Note: the PDK is modified. The flow below ran on IHP SG13G2 with a modified .lib file, in which the cells' delays, pin capacitances and power were randomly rescaled. The results are therefore not those of the original IHP SG13G2. The other PDK files (.lef, .gds, wire RC) are unchanged.

$ cat config.mk
export PLATFORM = ihp-sg13g2
export DESIGN_NAME = tt_sel_driver
export DESIGN_NICKNAME = d
export VERILOG_FILES = /design/src/rtl/tt_sel_driver.sv
export SDC_FILE = /design/constraint.sdc
export NUM_CORES = 1
export LEC_CHECK = 0
export ABC_AREA = 0
export BUFFER_PORTS_ARGS = -buffer_cell sg13g2_buf_2
export CAP_MARGIN = 40
export CORE_ASPECT_RATIO = 1.1
export CORE_UTILIZATION = 45
export CTS_CLUSTER_DIAMETER = 150
export DETAILED_ROUTE_END_ITERATION = 6
export HOLD_SLACK_MARGIN = 0.05
export LIB_FILES = /design/modified/sg13g2_stdcell_typ_1p20V_25C.lib
export PLACE_DENSITY = 0.74
export SLEW_MARGIN = 30
export SYNTH_ARGS = -nofsm -noshare
export SYNTH_HDL_FRONTEND = slang
export SYNTH_SLANG_ARGS = --single-unit
$ cat constraint.sdc
create_clock -name clk -period 2.9 [get_ports clk]
set_clock_uncertainty 0.2 [all_clocks]
set_input_delay 0.435 -clock clk [delete_from_list [all_inputs] [get_ports clk]]
set_output_delay 0.435 -clock clk [all_outputs]
set_load 0.005 [all_outputs]
$ cat src/rtl/tt_sel_driver.sv
`default_nettype none
// ============================================================================
// Module   : tt_sel_driver
// Purpose  : Initiator for the design-select control interface. On an
//            accepted request it holds the controller's select counter in
//            reset, emits exactly req_addr increment pulses and then enables
//            the selected design.
// Ports    : clk, rst (sync, active high)
//            req_valid / req_ready / req_addr : selection request port
//            busy, done                       : sequence status
//            cur_addr, cur_valid              : last completed selection
//            ctrl_sel_rst_n, ctrl_sel_inc,
//            ctrl_ena                         : control-high pad drivers
// Revision : 1.0 - initial release
// ============================================================================
module tt_sel_driver #(
  parameter int ADDR_W  = 10,
  parameter int RST_CYC = 8,
  parameter int PULSE_W = 4
) (
  input  logic              clk,
  input  logic              rst,
  input  logic              req_valid,
  output logic              req_ready,
  input  logic [ADDR_W-1:0] req_addr,
  output logic              busy,
  output logic              done,
  output logic [ADDR_W-1:0] cur_addr,
  output logic              cur_valid,
  output logic              ctrl_sel_rst_n,
  output logic              ctrl_sel_inc,
  output logic              ctrl_ena
);

  localparam int c_max_cyc = (RST_CYC > PULSE_W) ? RST_CYC : PULSE_W;
  localparam int c_tmr_w   = $clog2(c_max_cyc) + 1;

  localparam logic [c_tmr_w-1:0] c_rst_load   = c_tmr_w'(RST_CYC - 1);
  localparam logic [c_tmr_w-1:0] c_pulse_load = c_tmr_w'(PULSE_W - 1);

  typedef enum logic [2:0] {
    ST_IDLE   = 3'd0,
    ST_RST    = 3'd1,
    ST_GAP    = 3'd2,
    ST_INC_HI = 3'd3,
    ST_INC_LO = 3'd4,
    ST_FIN    = 3'd5
  } state_t;

  state_t              r_state, w_state_nx;
  logic [c_tmr_w-1:0]  r_timer, w_timer_nx;
  logic [ADDR_W-1:0]   r_cnt, w_cnt_nx;     // increments still to emit
  logic [ADDR_W-1:0]   r_addr, w_addr_nx;   // address of the running request
  logic [ADDR_W-1:0]   w_cur_addr_nx;
  logic                w_cur_valid_nx;
  logic [ADDR_W-1:0]   w_cnt_dec;
  logic                w_timer_zero;

  logic w_sel_rst_n_nx, w_inc_nx, w_ena_nx, w_done_nx, w_busy_nx;

  assign req_ready    = (r_state == ST_IDLE);
  assign w_cnt_dec    = r_cnt - ADDR_W'(1);
  assign w_timer_zero = (r_timer == '0);

  always_comb begin
    w_state_nx     = r_state;
    w_timer_nx     = r_timer;
    w_cnt_nx       = r_cnt;
    w_addr_nx      = r_addr;
    w_cur_addr_nx  = cur_addr;
    w_cur_valid_nx = cur_valid;

    case (r_state)
      ST_IDLE: begin
        if (req_valid) begin
          w_cnt_nx       = req_addr;
          w_addr_nx      = req_addr;
          w_timer_nx     = c_rst_load;
          w_state_nx     = ST_RST;
          w_cur_valid_nx = 1'b0;
        end
      end
      ST_RST: begin
        if (w_timer_zero) begin
          w_timer_nx = c_pulse_load;
          w_state_nx = ST_GAP;
        end else begin
          w_timer_nx = r_timer - c_tmr_w'(1);
        end
      end
      ST_GAP: begin
        if (w_timer_zero) begin
          w_timer_nx = c_pulse_load;
          w_state_nx = (r_cnt != '0) ? ST_INC_HI : ST_FIN;
        end else begin
          w_timer_nx = r_timer - c_tmr_w'(1);
        end
      end
      ST_INC_HI: begin
        if (w_timer_zero) begin
          w_timer_nx = c_pulse_load;
          w_state_nx = ST_INC_LO;
        end else begin
          w_timer_nx = r_timer - c_tmr_w'(1);
        end
      end
      ST_INC_LO: begin
        if (w_timer_zero) begin
          w_timer_nx = c_pulse_load;
          w_cnt_nx   = w_cnt_dec;
          w_state_nx = (w_cnt_dec != '0) ? ST_INC_HI : ST_FIN;
        end else begin
          w_timer_nx = r_timer - c_tmr_w'(1);
        end
      end
      ST_FIN: begin
        w_state_nx = ST_IDLE;
      end
      default: begin
        w_state_nx = ST_IDLE;
      end
    endcase

    // Selection result becomes visible in the same cycle as done.
    if (w_state_nx == ST_FIN) begin
      w_cur_addr_nx  = r_addr;
      w_cur_valid_nx = 1'b1;
    end

    // Pad and status outputs are decoded from the next state so that the
    // registered copies line up exactly with the state they describe.
    w_inc_nx  = (w_state_nx == ST_INC_HI);
    w_done_nx = (w_state_nx == ST_FIN);
    w_busy_nx = (w_state_nx != ST_IDLE);
    if (w_state_nx == ST_IDLE) begin
      // Hold the last selection active while idle; nothing selected after reset.
      w_sel_rst_n_nx = w_cur_valid_nx;
      w_ena_nx       = w_cur_valid_nx;
    end else begin
      w_sel_rst_n_nx = (w_state_nx != ST_RST);
      w_ena_nx       = (w_state_nx == ST_FIN);
    end
  end

  always_ff @(posedge clk) begin
    if (rst) begin
      r_state        <= ST_IDLE;
      r_timer        <= '0;
      r_cnt          <= '0;
      r_addr         <= '0;
      cur_addr       <= '0;
      cur_valid      <= 1'b0;
      ctrl_sel_rst_n <= 1'b0;
      ctrl_sel_inc   <= 1'b0;
      ctrl_ena       <= 1'b0;
      busy           <= 1'b0;
      done           <= 1'b0;
    end else begin
      r_state        <= w_state_nx;
      r_timer        <= w_timer_nx;
      r_cnt          <= w_cnt_nx;
      r_addr         <= w_addr_nx;
      cur_addr       <= w_cur_addr_nx;
      cur_valid      <= w_cur_valid_nx;
      ctrl_sel_rst_n <= w_sel_rst_n_nx;
      ctrl_sel_inc   <= w_inc_nx;
      ctrl_ena       <= w_ena_nx;
      busy           <= w_busy_nx;
      done           <= w_done_nx;
    end
  end

endmodule
`default_nettype wire

$ cat ihp-sg13g2_excerpts/config.mk
# Some lines of ihp-sg13g2/config.mk
# The design's config.mk overrides what is set with ?=.
export DONT_USE_CELLS += \
sg13g2_lgcp_1 \
sg13g2_sighold \
sg13g2_slgcp_1 \
sg13g2_dfrbp_2
export IO_PLACER_V ?= Metal2
export IO_PLACER_H ?= Metal3
export CORE_MARGIN ?= 17.5
export PLACE_DENSITY ?= 0.65
export MIN_ROUTING_LAYER    ?= Metal2
export MAX_ROUTING_LAYER    ?= Metal5
$ cat ihp-sg13g2_excerpts/tech.lef
# Some lines of ihp-sg13g2/lef/sg13g2_tech.lef
LAYER Metal2
  TYPE ROUTING ;
  DIRECTION VERTICAL ;
  PITCH 0.48 ;
  WIDTH 0.20 ;
END Metal2
LAYER Metal3
  TYPE ROUTING ;
  DIRECTION HORIZONTAL ;
  PITCH 0.42 ;
  WIDTH 0.20 ;
END Metal3
LAYER Metal4
  TYPE ROUTING ;
  DIRECTION VERTICAL ;
  PITCH 0.48 ;
  WIDTH 0.20 ;
END Metal4
LAYER Metal5
  TYPE ROUTING ;
  DIRECTION HORIZONTAL ;
  PITCH 0.42 ;
  WIDTH 0.20 ;
END Metal5
# Some lines of ihp-sg13g2/lef/sg13g2_stdcell.lef
SITE CoreSite
  CLASS CORE ;
  SIZE 0.48 BY 3.78 ;
END CoreSite
$ cat ihp-sg13g2_excerpts/setRC.tcl
# Some lines of ihp-sg13g2/setRC.tcl
# kohm/um and pF/um, for estimates until the routed wires are extracted.
set_layer_rc -layer Metal2 -resistance 2.53519E-03 -capacitance 1.69121E-04
set_layer_rc -layer Metal3 -resistance 1.54329E-03 -capacitance 1.82832E-04
set_layer_rc -layer Metal4 -resistance 6.31424E-04 -capacitance 1.66454E-04
set_layer_rc -layer Metal5 -resistance 6.84051E-04 -capacitance 8.57431E-05
set_wire_rc -signal -resistance 2.07259E-03 -capacitance 1.73072E-04
set_wire_rc -clock -resistance 2.48603E-03 -capacitance 1.44812E-04
$ cat ihp-sg13g2_excerpts/modified/cells.lib
/* modified .lib: these are not the original PDK's values */
/* An excerpt, not the whole library; the values are the modified ones that the flow read. Cells:
   for some kinds of gate, the type with the most total area after synthesis of the first run. Some
   cells of the worst setup path after synthesis of the first run are included. Delay tables are
   given for some arcs of that path, cut to the rows and columns near its slews and loads. Where
   several tables fit an arc's edges, the slowest sets its delay; tables that set no delay on this
   path are left out. Further tables are examples, with their first few index points only.
   Everything else is left out. */
/* /design/modified/sg13g2_stdcell_typ_1p20V_25C.lib (modified) */
library (sg13g2_stdcell_typ_1p20V_25C) {
  delay_model : table_lookup;
  capacitive_load_unit (1,pf);
  leakage_power_unit : "1pW";
  time_unit : "1ns";
  voltage_unit : "1V";
  nom_voltage : 1.2;
  power_lut_template (POWER_7x7ds1) {
    variable_1 : input_transition_time;
    variable_2 : total_output_net_capacitance;
  }
  lu_table_template (TIMING_DELAY_7x7ds1) {
    variable_1 : input_net_transition;
    variable_2 : total_output_net_capacitance;
  }
  power_lut_template (passive_POWER_7x1ds1) {
    variable_1 : input_transition_time;
  }
  cell (sg13g2_a21oi_1) {
    area : 9.072;
    cell_leakage_power : 156.833;
    pin (Y) {
      direction : "output";
      function : "!((A1*A2)+B1)";
      timing () {
        related_pin : "A2";
        timing_sense : negative_unate;
        timing_type : combinational;
        cell_rise (TIMING_DELAY_7x7ds1) {
          index_1 ("0.174, 0.3294");
          index_2 ("0.001, 0.0234");
          values ( \
            "0.19126, 0.472679", \
            "0.233708, 0.566424" \
          );
        }
      }
      internal_power () {
        related_pin : "B1";
        rise_power (POWER_7x7ds1) {
          index_1 ("0.0186, 0.0966");
          index_2 ("0.001, 0.0234, 0.039");
          values ( \
            "0.00196225, 0.00235377, 0.00231765", \
            "0.00191024, 0.00213601, 0.00217803" \
          );
        }
      }
    }
    pin (A1) {
      direction : "input";
      capacitance : 0.00316462;
    }
    pin (A2) {
      direction : "input";
      capacitance : 0.00320196;
    }
    pin (B1) {
      direction : "input";
      capacitance : 0.0030222;
    }
  }
  cell (sg13g2_a22oi_1) {
    area : 10.8486;
    pin (Y) {
      direction : "output";
      function : "!((A1*A2)+(B1*B2))";
      timing () {
        related_pin : "B2";
        timing_sense : negative_unate;
        timing_type : combinational;
        when : "(A1 * !A2)";
        cell_fall (TIMING_DELAY_7x7ds1) {
          index_1 ("0.174, 0.3294");
          index_2 ("0.001, 0.0234");
          values ( \
            "0.141682, 0.394467", \
            "0.178741, 0.502431" \
          );
        }
      }
    }
    pin (A1) {
      direction : "input";
      capacitance : 0.00325879;
    }
    pin (A2) {
      direction : "input";
      capacitance : 0.00325047;
    }
    pin (B1) {
      direction : "input";
      capacitance : 0.00318976;
    }
    pin (B2) {
      direction : "input";
      capacitance : 0.00316616;
    }
  }
  cell (sg13g2_and2_1) {
    area : 9.072;
    cell_leakage_power : 173.389;
    pin (X) {
      direction : "output";
      function : "(A*B)";
      timing () {
        related_pin : "A";
        timing_sense : positive_unate;
        timing_type : combinational;
        cell_rise (TIMING_DELAY_7x7ds1) {
          index_1 ("0.0186, 0.0966");
          index_2 ("0.001, 0.0234, 0.039");
          values ( \
            "0.0722643, 0.147239, 0.194876", \
            "0.107351, 0.183387, 0.23094" \
          );
        }
      }
    }
    pin (A) {
      direction : "input";
      capacitance : 0.00193235;
    }
    pin (B) {
      direction : "input";
      capacitance : 0.00192745;
    }
  }
  cell (sg13g2_buf_4) {
    area : 14.5152;
    cell_leakage_power : 441.934;
    pin (X) {
      direction : "output";
      function : "A";
      timing () {
        related_pin : "A";
        timing_sense : positive_unate;
        timing_type : combinational;
        cell_rise (TIMING_DELAY_7x7ds1) {
          index_1 ("0.0966, 0.174");
          index_2 ("0.001, 0.0936");
          values ( \
            "0.164341, 0.276457", \
            "0.207421, 0.323148" \
          );
        }
      }
    }
    pin (A) {
      direction : "input";
      capacitance : 0.00348002;
    }
  }
  cell (sg13g2_dfrbpq_1) {
    area : 48.9888;
    cell_leakage_power : 964.875;
    pin (Q) {
      direction : "output";
      function : "IQ";
      timing () {
        related_pin : "CLK";
        timing_sense : non_unate;
        timing_type : rising_edge;
        cell_fall (TIMING_DELAY_7x7ds1) {
          index_1 ("0.0186, 0.0966");
          index_2 ("0.001, 0.0234");
          values ( \
            "0.231428, 0.313677", \
            "0.287841, 0.370279" \
          );
        }
      }
    }
    pin (CLK) {
      direction : "input";
      capacitance : 0.00271429;
      internal_power () {
        rise_power (passive_POWER_7x1ds1) {
          index_1 ("0.0186, 0.0966");
          values ( \
            "0.0138085, 0.0133256" \
          );
        }
      }
    }
    pin (D) {
      direction : "input";
      capacitance : 0.00139123;
    }
    pin (RESET_B) {
      direction : "input";
      capacitance : 0.00498493;
    }
    ff (IQ,IQN) {
      clear : "RESET_B'";
      clocked_on : "CLK";
      next_state : "D";
    }
  }
  cell (sg13g2_inv_1) {
    area : 5.4432;
    cell_leakage_power : 102.695;
    pin (Y) {
      direction : "output";
      function : "!(A)";
      timing () {
        related_pin : "A";
        timing_sense : negative_unate;
        timing_type : combinational;
        cell_rise (TIMING_DELAY_7x7ds1) {
          index_1 ("0.0186, 0.0966, 0.174");
          index_2 ("0.001, 0.0234");
          values ( \
            "0.0386616, 0.159606", \
            "0.0748868, 0.239473", \
            "0.0929835, 0.302736" \
          );
        }
      }
    }
    pin (A) {
      direction : "input";
      capacitance : 0.0025807;
    }
  }
  cell (sg13g2_mux2_1) {
    area : 18.144;
    cell_leakage_power : 320.241;
    pin (X) {
      direction : "output";
      function : "(!S*A0)+(S*A1)";
      timing () {
        related_pin : "S";
        timing_sense : negative_unate;
        timing_type : combinational;
        when : "(A0 * !A1)";
        cell_fall (TIMING_DELAY_7x7ds1) {
          index_1 ("0.0186, 0.0966, 0.174, 0.3294");
          index_2 ("0.001, 0.0234");
          values ( \
            "0.242562, 0.358197", \
            "0.300986, 0.416495", \
            "0.338216, 0.453518", \
            "0.391619, 0.507085" \
          );
        }
      }
      internal_power () {
        related_pin : "S";
        rise_power (POWER_7x7ds1) {
          index_1 ("0.0186, 0.0966, 0.174");
          index_2 ("0.001, 0.0234, 0.039");
          values ( \
            "0.0087137, 0.00907908, 0.00910548", \
            "0.00862601, 0.00897286, 0.00902892", \
            "0.00859606, 0.00887494, 0.00893408" \
          );
        }
      }
    }
    pin (A0) {
      direction : "input";
      capacitance : 0.00280836;
    }
    pin (A1) {
      direction : "input";
      capacitance : 0.00291346;
    }
    pin (S) {
      direction : "input";
      capacitance : 0.00510081;
    }
  }
  cell (sg13g2_nand2_1) {
    area : 7.2576;
    cell_leakage_power : 102.369;
    pin (Y) {
      direction : "output";
      function : "!(A*B)";
      timing () {
        related_pin : "A";
        timing_sense : negative_unate;
        timing_type : combinational;
        cell_rise (TIMING_DELAY_7x7ds1) {
          index_1 ("0.0186, 0.0966");
          index_2 ("0.001, 0.0234, 0.039");
          values ( \
            "0.0388478, 0.148531, 0.222464", \
            "0.0747366, 0.221467, 0.298038" \
          );
        }
      }
    }
    pin (A) {
      direction : "input";
      capacitance : 0.00314566;
    }
    pin (B) {
      direction : "input";
      capacitance : 0.00324615;
    }
  }
  cell (sg13g2_nor2b_1) {
    area : 9.072;
    cell_leakage_power : 143.284;
    pin (Y) {
      direction : "output";
      function : "!(A+!B_N)";
    }
    pin (A) {
      direction : "input";
      capacitance : 0.00230955;
    }
    pin (B_N) {
      direction : "input";
      capacitance : 0.00179008;
    }
  }
  cell (sg13g2_nor4_2) {
    area : 21.7728;
    pin (Y) {
      direction : "output";
      function : "!(A+B+C+D)";
      timing () {
        related_pin : "C";
        timing_sense : negative_unate;
        timing_type : combinational;
        cell_rise (TIMING_DELAY_7x7ds1) {
          index_1 ("0.0186, 0.0966");
          index_2 ("0.001, 0.0468");
          values ( \
            "0.169256, 0.678036", \
            "0.213055, 0.726364" \
          );
        }
      }
    }
    pin (A) {
      direction : "input";
      capacitance : 0.00454952;
    }
    pin (B) {
      direction : "input";
      capacitance : 0.00451656;
    }
    pin (C) {
      direction : "input";
      capacitance : 0.00448093;
    }
    pin (D) {
      direction : "input";
      capacitance : 0.00437184;
    }
  }
  cell (sg13g2_o21ai_1) {
    area : 9.072;
    cell_leakage_power : 120.308;
    pin (Y) {
      direction : "output";
      function : "!((A1+A2)*B1)";
      timing () {
        related_pin : "A1";
        timing_sense : negative_unate;
        timing_type : combinational;
        cell_rise (TIMING_DELAY_7x7ds1) {
          index_1 ("0.0186, 0.0966, 0.174");
          index_2 ("0.001, 0.0234, 0.039");
          values ( \
            "0.118309, 0.39582, 0.585842", \
            "0.168766, 0.453177, 0.643699", \
            "0.201575, 0.502264, 0.693484" \
          );
        }
      }
    }
    pin (A1) {
      direction : "input";
      capacitance : 0.00246123;
    }
    pin (A2) {
      direction : "input";
      capacitance : 0.00243864;
    }
    pin (B1) {
      direction : "input";
      capacitance : 0.00234303;
    }
  }
  cell (sg13g2_or4_1) {
    area : 14.5152;
    cell_leakage_power : 137.761;
    pin (X) {
      direction : "output";
      function : "(A+B+C+D)";
      timing () {
        related_pin : "A";
        timing_sense : positive_unate;
        timing_type : combinational;
        cell_fall (TIMING_DELAY_7x7ds1) {
          index_1 ("0.0966, 0.174");
          index_2 ("0.001, 0.0234");
          values ( \
            "0.244386, 0.344374", \
            "0.266109, 0.366817" \
          );
        }
      }
    }
    pin (A) {
      direction : "input";
      capacitance : 0.00214792;
    }
    pin (B) {
      direction : "input";
      capacitance : 0.00207263;
    }
    pin (C) {
      direction : "input";
      capacitance : 0.00204544;
    }
    pin (D) {
      direction : "input";
      capacitance : 0.0019773;
    }
  }
  cell (sg13g2_tiehi) {
    area : 7.2576;
    cell_leakage_power : 52.2595;
    pin (L_HI) {
      direction : "output";
      function : "1";
    }
  }
}
Results with the modified .lib:
# Use of the excerpt's cells after synthesis of the first run
# lib_cell n area_um2
set synth_cells_by_type {}
lappend synth_cells_by_type {dfrbpq_1 43 2106.5}
lappend synth_cells_by_type {mux2_1 15 272.2}
lappend synth_cells_by_type {a21oi_1 28 254.0}
lappend synth_cells_by_type {nor2b_1 27 244.9}
lappend synth_cells_by_type {nand2_1 32 232.2}
lappend synth_cells_by_type {o21ai_1 16 145.2}
lappend synth_cells_by_type {nor4_2 4 87.1}
lappend synth_cells_by_type {buf_4 5 72.6}
lappend synth_cells_by_type {and2_1 7 63.5}
lappend synth_cells_by_type {inv_1 9 49.0}
lappend synth_cells_by_type {or4_1 2 29.0}
lappend synth_cells_by_type {a22oi_1 2 21.7}
lappend synth_cells_by_type {tiehi 1 7.3}
lappend synth_cells_by_type {{other types (18)} 69 720.3}
lappend synth_cells_by_type {total 260 4305.5}

# Cell delays on the worst setup path before layout of the first run
# No wires, ideal clock.
dict set report synth_launch {
  path_type {register to register}
  launch_clock_arrival_ns 0.0000
}
# lib_cell arc edges in_slew_ns load_cap_pF arc_delay_ns t_out_ns
set synth_arcs {}
lappend synth_arcs {dfrbpq_1 {CLK -> Q} {rise -> fall} 0.0000 0.0185 0.2821 0.2821}
lappend synth_arcs {or4_1 {A -> X} {fall -> fall} 0.0969 0.0033 0.2549 0.5370}
lappend synth_arcs {buf_4 {A -> X} {fall -> fall} 0.0497 0.0213 0.1336 0.6706}
lappend synth_arcs {nor4_2 {C -> Y} {fall -> rise} 0.0469 0.0065 0.2469 0.9175}
lappend synth_arcs {a22oi_1 {B2 -> Y} {rise -> fall} 0.2328 0.0079 0.2424 1.1598}
lappend synth_arcs {a21oi_1 {A2 -> Y} {fall -> rise} 0.2113 0.0036 0.2359 1.3957}
lappend synth_arcs {buf_4 {A -> X} {rise -> rise} 0.1471 0.0515 0.2548 1.6506}
lappend synth_arcs {mux2_1 {S -> X} {rise -> fall} 0.1034 0.0014 0.3063 1.9569}
dict set report synth_path_end {
  arrival_time_ns 1.9569
  required_time_ns 2.5038
  slack_ns 0.5469
}

Results with the modified .lib:
==> results of run 1 <==
synth_stat cells (all sizes together):
cell type and number:
or3 2, o21ai 16, tiehi 1, nor3 6, a22oi 2, nand3 10
inv 9, nand2b 1, a221oi 5, a21oi 28, mux2 15, nand2 33
or2 2, and2 7, nor4 6, and4 4, nor2 16, or4 2
buf 18, a21o 5, dfrbpq 43, nor2b 27, nand4 1, and3 1
logic make-up after synthesis:
group                  Yosys count
AOI/OAI and AO/OA               56
DFF                             43
muxes                           15
buffers and inverters           27
other                            1
and+or+nand+nor                118
through the flow:
step                instance area [µm²]  hold WS [ns]  setup WS [ns]
floorplan                          4610        0.2662         0.5469
global placement                   4812        0.2946         0.2270
detailed placement                 4812        0.3073        0.06015
CTS                                4970        0.1457        0.02051
global route                       4979        0.1407      0.0008287
finish                             4979        0.1528         0.1462
flip-flops by register name, summed over array words and instances, names as in the netlist:
signal	count
cur_addr	10
r_addr	10
r_cnt	10
r_timer	4
r_state	3
busy	1
ctrl_ena	1
ctrl_sel_inc	1
ctrl_sel_rst_n	1
cur_valid	1
done	1
area by class of cell:
type	instances	area, µm²	area share, %
Clock inverter	5	27.22	0.5466
Tie cell	43	312.1	6.268
Timing Repair Buffer	49	426.4	8.564
Multi-Input combinational cell	189	1927	38.70
Sequential cell	43	2107	42.31
Clock buffer	9	130.6	2.624
Inverter	9	48.99	0.9840
critical path, stage by stage, from the launching register on:
cell,delay (ns)
dfrbpq_1,0.36
or4_1,0.38
nor4_2,0.36
a22oi_1,0.38
a21oi_2,0.36
buf_8,0.23
mux2_1,0.29
metal layers:
layer / share of wire (%) / track usage (%) / up-vias / wire length (µm)
Metal5: 0.029 / 0 / - / 2
Metal1: - / - / 1062 / -
Metal4: 1.8 / 0 / 2 / 123
Metal2: 56 / 14.53 / 834 / 3878
Metal3: 42 / 8.316 / 34 / 2881
power groups by stage:
stage	combinational [mW]	sequential, mW	clock [mW]
2_1_floorplan	0.385	1.23	0
3_3_place_gp	0.433	1.24	0
3_5_place_dp	0.439	1.24	0
4_1_cts	0.441	1.22	0.246
5_1_grt	0.496	1.23	0.269
6_report	0.443	1.23	0.238
how the worst max path moves through the flow:
stage | startpoint | end | cells past startpoint | slack, ns
floorplan | r_timer[0] | cur_addr[6] | 7 | 0.55
global placement | r_timer[0] | cur_addr[4] | 6 | 0.23
detailed placement | r_timer[0] | cur_addr[3] | 6 | 0.06
CTS | r_timer[0] | cur_addr[3] | 6 | 0.02
global route | r_timer[0] | r_timer[0] | 5 | 0.0008
finish | r_timer[0] | cur_addr[3] | 6 | 0.15
cells in the final DEF (no fill, tap or decap), types with 2 or more instances in the layout:
cell type	count
nor2b_1	27
and4_1	4
mux2_1	15
or3_1	2
buf_1	18
and2_1	7
a21o_1	5
nor4_1	2
nand2_1	32
or2_1	2
nor2_1	14
or4_1	2
dfrbpq_1	43
o21ai_1	16
tiehi	43
inv_1	14
nand3_1	10
a22oi_1	2
nor4_2	4
a21oi_1	27
a221oi_1	5
buf_2	30
nor2_2	2
nor3_1	6
buf_4	9
repair_timing:
action                                 CTS  global route
gates resized for setup                  0             2
hold buffers                             0             0
endpoints found under the hold margin    0             0
setup endpoints to repair                0            10
==> flow_summary.json, run 1 <==
{
  "port_buffers": 29,
  "fillCellCount": 530,
  "die_w_um": 128.3,
  "nWellTaps": 0,
  "grt_pass1_vias": 1941,
  "min_from": "rst",
  "r2r-start": "r_timer[0]",
  "worstPathRequired_ns": 2.87,
  "max-vdd-ir-drop_mv": 1.924,
  "synth-simple-area-share_pct": 25.28,
  "hpwl_mm": 5.542,
  "cts_tree": "done",
  "r2r_end": "cur_addr[3]",
  "setup_tns_ns": 0,
  "globalRouteOverflowTotal": 0,
  "pwr-share-clk_pct": 12.5,
  "dp_cells": 333,
  "pwr_density_cell_nw_per_um2": 383.2,
  "power_mw": 1.908,
  "vias_per_cell": 5.568,
  "netlist_area_um2": 4306,
  "hold_path_depth": 2,
  "finalHoldViolCount": 0,
  "startpoint_type": "register",
  "utilization_pct": 54.68,
  "worst-setup-path-type": "reg2reg",
  "wl_per_cell_um": 19.84,
  "numCtsBuffers": 9,
  "clock_path_buffers": 2,
  "tightest_slew_ns": 0.5968,
  "ys_ff_latch": 43,
  "layout-drive-gt1-share_pct": 13.83,
  "synth-compound-area-share_pct": 12.94,
  "core_um2": 9105,
  "outcome": "complete, no violations",
  "max_freq_ghz": 0.3631,
  "clk_pin_slew_ns": 0.06,
  "cts_setup_buffers": 0,
  "clkSinkCount": 43,
  "drv_cap": 0,
  "yosysSeqAreaShare_pct": 48.93,
  "p_switching_uw": 426.3,
  "hold_end": "ctrl_sel_rst_n",
  "drv_fanout": 0,
  "drc_errors": 0,
  "ios": 30,
  "layout.nets": 357,
  "n_antenna_cell": 0,
  "r2r_cells": 6,
  "grt_pass1_wl_mm": 11.08,
  "dieHeight_um": 137.6,
  "vias": 1932,
  "drv_slew": 0,
  "synth_xor_xnor_area_share_pct": 0,
  "rows": 26,
  "dieArea_um2": 17650,
  "p_seq_share_pct": 64.3,
  "clk_latency_ns": 0.35,
  "initial_core_util_pct": 47.29,
  "syn_to_final_growth_pct": 15.63,
  "cp-end-kind": "register",
  "crit_fanout": 8,
  "synth_cells": 260,
  "arrival_ns": 2.72,
  "avgSynthCellArea_um2": 16.56,
  "finalWirelength_mm": 6.886,
  "rsz0062_at_grt": "no",
  "synth_comb_area_leader": "simple AND/OR/NAND/NOR gates",
  "min_period_over_period_pct": 94.96,
  "synth.distinct_cells": 31,
  "regToRegSetupSlack_ns": 0.15,
  "period_needed_ns": 2.754,
  "cts_root_buf": "buf_4",
  "ant_nets": 0,
  "power_leakage_nw": 279.9,
  "internal_power_mw": 1.481,
  "drt_first_pass_iters": 4,
  "grt_max_degree": 9,
  "relSlewSlack_pct": 76.20,
  "final-instance-count-excl-fill": 347,
  "muxShareOfSynthArea_pct": 6.321,
  "antenna_found_initial": 0,
  "switching_share_pct": 22.35,
  "place_congestion": 0.4644,
  "synth_top_cells_by_area": "dfrbpq_1, mux2_1, a21oi_1",
  "setup_viol_count_final": 0,
  "yosys_warnings": 1,
  "pwr-share-comb_pct": 23.2,
  "synth_top_area_share_pct": 48.93,
  "synth_top_area_cell": "dfrbpq_1",
  "hp-class": "in2reg",
  "grt_use_total_pct": 5.570,
  "drtIter0Drc": 126,
  "htree_num_levels": 3
}
No activity file was read; power rests on OpenSTA's default activity.
==> inputs of run 2 (changes only) <==
==> constraint.sdc (replaced) <==
create_clock -name clk -period 2.87 [get_ports clk]
set_clock_uncertainty 0.2 [all_clocks]
set_input_delay 0.4305 -clock clk [delete_from_list [all_inputs] [get_ports clk]]
set_output_delay 0.4305 -clock clk [all_outputs]
set_load 0.005 [all_outputs]
Results with the modified .lib:
==> run 2 against run 1 <==
Effect of this change:
- via count increased by 0.52%
- sequential power about the same
- count of clock-buffer cells in the layout unchanged
- first-iteration DRC count decreased by 3.2%
- die area unchanged
- clock power increased by 5%
- utilization about the same
- setup slack improved by 0.090 ns
- total power increased by 1.6%
- maximum frequency increased by 4.5%
- sequential share of layout area about the same
- critical endpoint is now r_timer[1]
- largest cell class unchanged
- largest power group unchanged
- highest routed layer is now Metal4
==> flow_summary.json, run 2 (synthesis results as in run 1) <==
{
  "wl_per_cell_um": 19.68,
  "finalWirelength_mm": 6.848,
  "outcome": "complete, no violations",
  "hpwl_mm": 5.338,
  "cp-end-kind": "register",
  "min_period_over_period_pct": 91.78,
  "worstPathRequired_ns": 2.73,
  "setup_tns_ns": 0,
  "layout.nets": 358,
  "rows": 26,
  "grt_pass1_wl_mm": 11.04,
  "drv_cap": 0,
  "pwr_density_cell_nw_per_um2": 389.0,
  "hold_path_depth": 2,
  "hp-class": "in2reg",
  "setup_ws_ns": 0.2360,
  "place_congestion": 0.4731,
  "largestRegisters": "cur_addr (10), r_addr (10), r_cnt (10)",
  "cts_root_buf": "buf_4",
  "initial_core_util_pct": 47.29,
  "tightest_slew_ns": 0.5848,
  "numCtsBuffers": 9,
  "arrival_ns": 2.49,
  "grt_use_total_pct": 5.582,
  "clock_path_buffers": 2,
  "grt_pass1_vias": 1932,
  "nWellTaps": 0,
  "grt_max_degree": 9,
  "startpoint_type": "register",
  "htree_num_levels": 3,
  "clkSinkCount": 43,
  "syn_to_final_growth_pct": 15.68,
  "max_freq_ghz": 0.3796,
  "final_cell_mix": "dfrbpq_1, tiehi, nand2_1",
  "placed_area_um2": 4810,
  "layout-drive-gt1-share_pct": 13.22,
  "drv_slew": 0,
  "finalHoldViolCount": 0,
  "core_um2": 9105,
  "drc_errors": 0,
  "period_needed_ns": 2.634,
  "hold_buffers": 0,
  "vias": 1942,
  "fin_area_um2": 4981,
  "vias_per_cell": 5.580,
  "crit_fanout": 7,
  "globalRouteOverflowTotal": 0,
  "r2r_cells": 5,
  "dp_slack_ns": 0.1590,
  "setup_viol_count_final": 0,
  "drt_first_pass_iters": 4,
  "rsz0062_at_grt": "no",
  "clk_pin_slew_ns": 0.07,
  "port_buffers": 29,
  "ant_nets": 0,
  "n_antenna_cell": 0,
  "relSlewSlack_pct": 76.68,
  "drtIter0Drc": 122,
  "cts_tree": "done",
  "worst-setup-path-type": "reg2reg",
  "antenna_found_initial": 0,
  "ios": 30,
  "power_leakage_nw": 281.9,
  "dieHeight_um": 137.6,
  "clk_latency_ns": 0.36,
  "max-vdd-ir-drop_mv": 2.108,
  "drv_fanout": 0,
  "dieArea_um2": 17650,
  "die_w_um": 128.3
}
==> run 2: cell types whose count changed in the layout (fill, tap and decap cells not counted) <==
cell    delta
buf_1      +2
buf_2      -1
nor2_1     +1
nor2_2     -1
==> run 2: what timing repair did <==
action | 4_1_cts | 5_1_grt
setup buffers | 0 | 1
endpoints found under the setup margin | 0 | 9
gates resized for setup | 0 | 1
==> run 2: path summary, 6_finish.rpt <==
path              startpoint        endpoint  slack, ns
hold / removal           rst  ctrl_sel_rst_n       0.15
setup reg to reg  r_timer[0]      r_timer[1]       0.24
setup / recovery  r_timer[0]      r_timer[1]       0.24
hold reg to reg    r_addr[4]       r_addr[4]       0.33
==> run 2: per-layer routing <==
metal   global-route usage [%]  share of wire, %  routed length (µm)  up-vias
Metal1                       -                 -                   -     1063
Metal2                   14.04                55                3790      849
Metal3                   8.749                43                2962       30
Metal4                       0               1.4                  95        0
Metal5                       0                 0                   0        -
==> run 2: cell type report <==
type	instances	area [µm²]
Clock inverter	5	27.22
Tie cell	43	312.1
Multi-Input combinational cell	189	1923
Timing Repair Buffer	50	431.8
Inverter	9	48.99
Sequential cell	43	2107
Fill cell	515	4124
Clock buffer	9	130.6
==> run 2: worst max-delay path, stage by stage (launching register included) <==
cell and delay [ns]:
dfrbpq_1 0.36, or4_1 0.38, mux2_1 0.28, a22oi_1 0.43
a21oi_1 0.30, nor4_1 0.38
==> run 2: where the power goes <==
part / internal, mW / switching (mW) / total (mW)
Combinational: 0.204 / 0.249 / 0.452
Sequential: 1.18 / 0.0548 / 1.24
Clock: 0.113 / 0.136 / 0.249
Total: 1.50 / 0.440 / 1.94
==> run 2: per-stage QoR <==
step	total power [mW]	util [%]	hold WS, ns	instances
global route	2.032	54.70	0.1470	348
finish	1.938	54.70	0.1484	348
detailed placement	1.699	52.83	0.3082	333
global placement	1.693	52.83	0.2964	333
floorplan	1.628	-	0.2662	302
CTS	1.935	54.56	0.1513	347
==> inputs of run 3 (changes only) <==
--- a/config.mk
+++ b/config.mk
@@ -8,13 +8,15 @@
 export ABC_AREA = 0
 export BUFFER_PORTS_ARGS = -buffer_cell sg13g2_buf_2
 export CAP_MARGIN = 40
+export CELL_PAD_IN_SITES_DETAIL_PLACEMENT = 0
+export CELL_PAD_IN_SITES_GLOBAL_PLACEMENT = 1
 export CORE_ASPECT_RATIO = 1.1
 export CORE_UTILIZATION = 45
 export CTS_CLUSTER_DIAMETER = 150
 export DETAILED_ROUTE_END_ITERATION = 6
 export HOLD_SLACK_MARGIN = 0.05
 export LIB_FILES = /design/modified/sg13g2_stdcell_typ_1p20V_25C.lib
-export PLACE_DENSITY = 0.74
+export PLACE_DENSITY = 0.88
 export SLEW_MARGIN = 30
 export SYNTH_ARGS = -nofsm -noshare
 export SYNTH_HDL_FRONTEND = slang
Results with the modified .lib:
==> run 3 against run 2 <==
Effect of this change:
- combinational power increased by 9.3%
- die area unchanged
- final cell count increased by 2.0%
- maximum frequency is 3.4% lower
- largest cell class unchanged
- largest power group unchanged
==> flow_summary.json, run 3 (synthesis results as in run 1) <==
{
  "dp_cells": 336,
  "max-vdd-ir-drop_mv": 2.815,
  "drc_errors": 0,
  "clk_latency_ns": 0.36,
  "drv_cap": 0,
  "antenna_found_initial": 0,
  "wl_metal3_mm": 3.261,
  "hold_slack_ns": 0.2009,
  "multi_input_comb_area_um2": 1934,
  "dp_slack_ns": -0.1087,
  "min_period_over_period_pct": 95.04,
  "crit_fanout": 8,
  "setup_ws_ns": 0.1424,
  "pwr_density_cell_nw_per_um2": 392.5,
  "nWellTaps": 0,
  "drtIter0Drc": 121,
  "hold_buffers": 0,
  "fillCellCount": 536,
  "setup_tns_ns": 0,
  "drv_fanout": 0,
  "die_w_um": 128.3,
  "grt_pass1_vias": 2081,
  "relSlewSlack_pct": 75.39,
  "hpwl_mm": 5.845,
  "ios": 30,
  "startpoint_type": "register",
  "worstPathRequired_ns": 2.75,
  "worst-setup-path-type": "reg2reg",
  "finalWirelength_mm": 7.485,
  "layout-drive-gt1-share_pct": 13.52,
  "final-instance-count-excl-fill": 355,
  "wl_per_cell_um": 21.08,
  "dieArea_um2": 17650,
  "clock_path_buffers": 2,
  "power_mw": 1.980,
  "syn_to_final_growth_pct": 17.15,
  "final_cell_mix": "dfrbpq_1, tiehi, nand2_1",
  "outcome": "complete, no violations",
  "arrival_ns": 2.60,
  "drt_first_pass_iters": 4,
  "finalHoldViolCount": 0,
  "register_area_um2": 2107,
  "grt_use_total_pct": 6.197,
  "metal2Wirelength_mm": 4.055,
  "max_freq_ghz": 0.3666,
  "htree_num_levels": 3,
  "tightest_slew_ns": 0.6170,
  "cp-end-kind": "register",
  "largestRegisters": "cur_addr (10), r_addr (10), r_cnt (10)",
  "power_leakage_nw": 276.4,
  "layout.nets": 365,
  "n_antenna_cell": 0,
  "grt_max_degree": 9,
  "placed_area_um2": 4832,
  "utilization_pct": 55.40,
  "vias_per_cell": 5.597,
  "fin_area_um2": 5044,
  "port_buffers": 29,
  "dieHeight_um": 137.6,
  "period_needed_ns": 2.728,
  "setup_viol_count_final": 0,
  "ant_nets": 0,
  "clk_pin_slew_ns": 0.07,
  "hp-class": "in2reg",
  "core_um2": 9105,
  "vias": 1987,
  "drv_slew": 0,
  "rsz0062_at_grt": "yes",
  "metal4_wirelength_um": 168,
  "place_congestion": 0.4707,
  "cts_root_buf": "buf_4",
  "grt_pass1_wl_mm": 12.19,
  "maxUsedRoutingLayer": "Metal4",
  "globalRouteOverflowTotal": 0,
  "clkSinkCount": 43,
  "initial_core_util_pct": 47.29,
  "rows": 26,
  "cts_tree": "done",
  "numCtsBuffers": 9
}
-- run 3: cell count changes in the layout (fill, tap and decap cells not counted), sizes merged --
cell  previous run  this run
buf             59        66
-- run 3: cell type report --
class	count	share of cell area (%)
multi-input cells	189	38.35
clock buffers	9	2.590
tie cells	43	6.187
inverters	9	0.9712
clock inverters	5	0.5396
repair buffers	57	9.604
flip-flops and latches	43	41.76
-- run 3: final timing paths --
check         startpoint    endpoint  slack, ns  cells past startpoint
max reg2reg   r_timer[0]  r_timer[0]       0.14                      7
min          req_addr[5]   r_addr[5]       0.20                      3
max           r_timer[0]  r_timer[0]       0.14                      7
min reg2reg    r_addr[1]   r_addr[1]       0.32                      2
-- run 3: power by group --
| part | switching [mW] | total (mW) | internal [mW] |
|---|---|---|---|
| Clock | 0.136 | 0.249 | 0.113 |
| Combinational | 0.272 | 0.494 | 0.222 |
| Sequential | 0.0559 | 1.24 | 1.18 |
| Total | 0.463 | 1.98 | 1.52 |
-- run 3: worst max-delay path, stage by stage (launching register included) --
cell and delay (ns):
dfrbpq_1 0.35, or4_1 0.30, buf_1 0.20, nand3_1 0.13
and4_1 0.26, buf_1 0.27, nand3_1 0.33, a221oi_1 0.41
-- run 3: repair_timing --
action,CTS,global route
pin swaps,1,2
endpoints found under the setup margin,1,11
setup buffers,3,2
gates resized for setup,0,2
-- run 3: metal layers --
layer | vias up | global-route usage (%)
Metal1 | 1072 | -
Metal2 | 878 | 15.92
Metal3 | 37 | 9.451
Metal4 | 0 | 0
Metal5 | - | 0
